==> src/rtl/apb_master_sched.sv <==
// apb_master_sched: round-robin scheduler sharing one APB master port.
// Define APB_SCHED_TIMEOUT_EN to enable the ACCESS-phase watchdog.
module apb_master_sched #(
    parameter int MASTERS        = 4,
    parameter int BUS_WIDTH      = 16,
    parameter int DATA_WIDTH     = 16,
    parameter int TIMEOUT_CYCLES = 64
) (
    input  logic                          clk,
    input  logic                          rst,
    input  logic [MASTERS-1:0]            req,
    input  logic [MASTERS-1:0]            req_write,
    input  logic [MASTERS*BUS_WIDTH-1:0]  req_addr,
    input  logic [MASTERS*DATA_WIDTH-1:0] req_wdata,
    output logic [MASTERS-1:0]            ack,
    output logic [DATA_WIDTH-1:0]         rdata,
    output logic                          err,
    output logic                          busy,
    output logic [$clog2(MASTERS)-1:0]    owner,
    output logic [BUS_WIDTH-1:0]          M_PADDR,
    output logic                          M_PWRITE,
    output logic                          M_PSEL,
    output logic                          M_PENABLE,
    output logic [DATA_WIDTH-1:0]         M_PWDATA,
    input  logic [DATA_WIDTH-1:0]         M_PRDATA,
    input  logic                          M_PREADY
);

    localparam int OW  = $clog2(MASTERS);
    localparam int TCW = $clog2(TIMEOUT_CYCLES + 1);

`ifdef APB_SCHED_TIMEOUT_EN
    localparam bit TO_EN = 1'b1;
`else
    localparam bit TO_EN = 1'b0;
`endif

    typedef enum logic [1:0] {
        IDLE,
        SETUP,
        ACCESS,
        RESP
    } state_t;

    state_t          state;
    state_t          state_nxt;
    logic [OW-1:0]   last_owner;
    logic [OW-1:0]   winner;
    logic            found;
    logic [TCW-1:0]  tcnt;
    logic            expire;
    logic            err_q;

    // First requester strictly after last_owner, wrapping around.
    always_comb begin
        winner = '0;
        found  = 1'b0;
        for (int i = 1; i <= MASTERS; i++) begin
            if (!found && req[(int'(last_owner) + i) % MASTERS]) begin
                found  = 1'b1;
                winner = OW'((int'(last_owner) + i) % MASTERS);
            end
        end
    end

    assign expire = TO_EN && (state == ACCESS) && !M_PREADY
                    && (tcnt == TCW'(TIMEOUT_CYCLES - 1));

    always_ff @(posedge clk) begin
        if (rst) begin
            state <= IDLE;
        end else begin
            state <= state_nxt;
        end
    end

    always_comb begin
        state_nxt = state;
        M_PSEL    = 1'b0;
        M_PENABLE = 1'b0;
        ack       = '0;
        unique case (state)
            IDLE: begin
                if (found) begin
                    state_nxt = SETUP;
                end
            end
            SETUP: begin
                M_PSEL    = 1'b1;
                state_nxt = ACCESS;
            end
            ACCESS: begin
                M_PSEL    = 1'b1;
                M_PENABLE = 1'b1;
                if (M_PREADY || expire) begin
                    state_nxt = RESP;
                end
            end
            RESP: begin
                ack[owner] = 1'b1;
                state_nxt  = IDLE;
            end
            default: state_nxt = IDLE;
        endcase
    end

    assign busy = (state != IDLE);
    assign err  = err_q;

    always_ff @(posedge clk) begin
        if (rst) begin
            M_PADDR    <= '0;
            M_PWRITE   <= 1'b0;
            M_PWDATA   <= '0;
            owner      <= '0;
            last_owner <= OW'(MASTERS - 1);
            rdata      <= '0;
        end else begin
            unique case (state)
                IDLE: begin
                    if (found) begin
                        M_PADDR  <= req_addr[int'(winner)*BUS_WIDTH +: BUS_WIDTH];
                        M_PWRITE <= req_write[winner];
                        M_PWDATA <= req_wdata[int'(winner)*DATA_WIDTH +: DATA_WIDTH];
                        owner    <= winner;
                        rdata    <= '0;
                    end
                end
                ACCESS: begin
                    if (M_PREADY) begin
                        rdata <= M_PWRITE ? '0 : M_PRDATA;
                    end else if (expire) begin
                        rdata <= '0;
                    end
                end
                RESP: begin
                    last_owner <= owner;
                end
                default: ;
            endcase
        end
    end

    // Watchdog; constant-zero when the timeout feature is compiled out.
    always_ff @(posedge clk) begin
        if (rst) begin
            tcnt  <= '0;
            err_q <= 1'b0;
        end else begin
            if (state == SETUP) begin
                tcnt <= '0;
            end else if (TO_EN && state == ACCESS && !M_PREADY) begin
                tcnt <= tcnt + 1'b1;
            end
            if (state == IDLE && found) begin
                err_q <= 1'b0;
            end else if (expire) begin
                err_q <= 1'b1;
            end
        end
    end

endmodule
==> config.mk <==
export PLATFORM = asap7
export DESIGN_NAME = apb_master_sched
export DESIGN_NICKNAME = d
export VERILOG_FILES = /design/src/rtl/apb_master_sched.sv
export SDC_FILE = /design/constraint.sdc
export NUM_CORES = 1
export LEC_CHECK = 0
export BUFFER_PORTS_ARGS = -buffer_cell BUFx2_ASAP7_75t_R
export CAP_MARGIN = 20
export CORE_MARGIN = 1
export CORE_UTILIZATION = 48
export CORNER = BC
export CTS_BUF_LIST = BUFx16f_ASAP7_75t_R
export DETAILED_ROUTE_END_ITERATION = 7
export PLACE_DENSITY = 0.83
export SETUP_SLACK_MARGIN = 2.0
export SLEW_MARGIN = 30
export SYNTH_ARGS = -nofsm -noshare
export SYNTH_HDL_FRONTEND = slang
export SYNTH_SLANG_ARGS = --single-unit
==> constraint.sdc <==
# times in ps, capacitances in fF
create_clock -name clk -period 240 [get_ports clk]
set_clock_uncertainty 20 [all_clocks]
set_input_delay 36 -clock clk [delete_from_list [all_inputs] [get_ports clk]]
set_output_delay 36 -clock clk [all_outputs]
set_load 3 [all_outputs]
==> flow_metrics.tcl <==
set metrics [dict create \
    crit_arrival_ps 234 \
    drt_iter0_drc 96 \
    path_clk_slew_ps 11 \
    rows 38 \
    min_period_ps 230 \
    cts_tree "done" \
    yosysTopAreaCell "DFFHQNx1" \
    netlist_instances 470 \
    wl_per_cell_um 1.91 \
    setup_tns_ps 0 \
    die_area_um2 155 \
    area_growth_pct 36.2 \
    grt_max_degree 43 \
    avgSynthCellArea_um2 0.111 \
    cts_sinks 55 \
    via_per_inst 6.66 \
    dp.cells 739 \
    min_period_over_period_pct 95.9 \
    hold_viol_final 0 \
    core_area_um2 106 \
    antenna_cells 0 \
    ys_ff_latch 55 \
    cts_resized 0 \
    crit_slowest_cell "DFFHQNx1" \
    nets 825 \
    dp_slack_ps 7.80 \
    min_path_type "in -> reg" \
    path_class "reg -> reg" \
    antenna_left 0 \
    yosysMostFrequentCell "AND3x1" \
    synth_compound_area_share_pct 30.7 \
    yosysTopAreaCellShare_pct 30.6 \
    holdBufCountCts 0 \
    tightest_slew_ps 83.6 \
    grt_pass1_vias 4923 \
    initial_core_util_pct 49.2 \
    synth-xor-area-share_pct 0.306 \
    cp.required_ps 244 \
    yosysWarnings 1 \
    design.portCount 214 \
    htree_levels 2 \
    routabilityCongestion 0.557 \
    synth.distinct_cells 27 \
    synthAdderAreaFrac_pct 0 \
    cts_root_buf "BUFx16f" \
    synthesis.nets 625 \
    grt_use_total_pct 11.0 \
    rsz0062_at_grt "no" \
    ys_top_cells_by_area "DFFHQNx1 (31%), OA21x2 (12%), AND3x1 (11%)" \
    clock_path_buffers 2 \
    maxCapViolations 0 \
    fmax_ghz 4.35 \
    portBuffers 212 \
    overflow 0 \
    cp-start-kind "flip-flop" \
    pwr_density_cell_nw_per_um2 18700 \
    ir_drop_uv 9890 \
    relSlewSlack_pct 73.9 \
    die_y_um 12.4 \
    first_pass_iters 4 \
    grt_pass1_wl_um 2220 \
    drv_slew 0 \
    crit_path_cell_trace "AND2x2 -> AO21x1 -> AOI22x1 -> BUFx6f -> AND3x1 -> OR3x1 -> OA211x2" \
    drt_wl_total_um 1430 \
    setup_viol 0 \
    crit_fanout 38 \
    syn-cell-area_um2 52.3 \
    layout.cells.non_filler 747 \
    endpoint_kind "flip-flop" \
    ys_seq_area_share_pct 30.6 \
    status "finished, final reports clean" \
    cp_slowest_stage_delay_ps 47 \
    ys.flop_type "DFFHQNx1" \
    yosys.area_share.simple_pct 27.1 \
    fillerInstances 597 \
    clkLatencyLatePin_ps 33 \
    setup_slack_ps 9.87 \
    dp_hpwl_um 1130 \
    cts_setup_buffers 0 \
    synth_comb_area_leader "compound AO/OA/AOI/OAI gates" \
    die_w_um 12.4 \
    drive_gt1_share_pct 55.9 \
    ys_async_sr_fraction_pct 0 \
    synth_common_cells "AND3x1 (66), OA21x2 (64), INVx1 (58)" \
    drc 0 \
    total_leakage_power_nw 45.9 \
    vias 4976 \
    numCtsBuffers 5 \
]
[layer usage]
layer / wire length, um / vias up / GRT usage (%)
M3: 601 / 411 / 20.1
M2: 491 / 2451 / 23.3
M5: 91 / 0 / 4.03
M7: 0 / - / 0
M1: - / 2017 / -
M4: 245 / 97 / 7.00
M6: 0 / 0 / 0
[final cells by class]
cell class	instances	area (um2)	area share (%)
clock buffer	6	1.92	2.70
clock inverter	2	0.204	0.286
inverter	59	2.60	3.64
multi-input combinational	313	30.4	42.7
sequential	55	16.0	22.5
tap	76	2.22	3.11
tie	1	0.0437	0.0614
timing repair buffer	235	17.8	25.0
[per-stage QoR]
step	utilization (%)	instance area [um2]	hold WS, ps	total power, W
2_1_floorplan	-	52.3	30.0	0.000823
3_5_place_dp	65.0	69.1	32.7	0.000968
5_1_grt	67.0	71.3	5.86	0.00137
4_1_cts	67.0	71.3	5.57	0.00134
6_report	67.0	71.3	6.74	0.00134
3_3_place_gp	65.0	69.1	32.8	0.000963
[critical path, delay by kind of cell, from the launching register on]
kind | cells | cell delay [ps]
AND/OR/NAND/NOR | 3 | 55
flip-flops | 1 | 47
buffers and inverters | 1 | 27
AO/OA/AOI/OAI | 3 | 61
[state kept, by name, indices dropped and copies added, names as in the netlist]
name        cells
last_owner      2
rdata          16
owner           2
M_PWRITE        1
M_PWDATA       16
state           2
M_PADDR        16
[report_power, final]
part / total, W / switching (W) / internal [W]
combinational: 0.000512 / 0.000246 / 0.000266
sequential: 0.000446 / 0.0000246 / 0.000421
clock: 0.000378 / 0.000144 / 0.000234
[path summary, 6_finish.rpt]
kind | endpoint | startpoint | slack, ps | cells after the start
hold reg to reg | rdata[12]$_SDFFE_PP0P_ | rdata[12]$_SDFFE_PP0P_ | 34 | 2
hold / removal | rdata[8]$_SDFFE_PP0P_ | M_PRDATA[8] | 7 | 3
setup / recovery | M_PWDATA[12]$_SDFFE_PP0P_ | last_owner[1]$_SDFFE_PP1P_ | 10 | 7
setup reg to reg | M_PWDATA[12]$_SDFFE_PP0P_ | last_owner[1]$_SDFFE_PP1P_ | 10 | 7
[cell families (layout without fill, tap and decap cells)]
family / Yosys count / after routing
compound gates: 152 / 152
xor+xnor: 1 / 1
buf+inv: 101 / 302
flops: 55 / 55
other cells: 1 / 1
simple gates: 160 / 160
[cells in the final DEF, fill, tap and decap left out, drive strengths merged]
master and count:
AO222 11, TIELO 1, AND3 66, AO32 2, XOR2 1, AO21 48, NOR2 30, DFFHQN 55
INV 61, OR2 2, OR4 2, AND2 27, AND4 1, NAND2 7, NAND3 1, AOI22 1
OA211 24, OAI21 1, AOI21 1, OR3 24, BUF 241, OA21 64
Note: power is estimated with default switching activity, not from simulation.
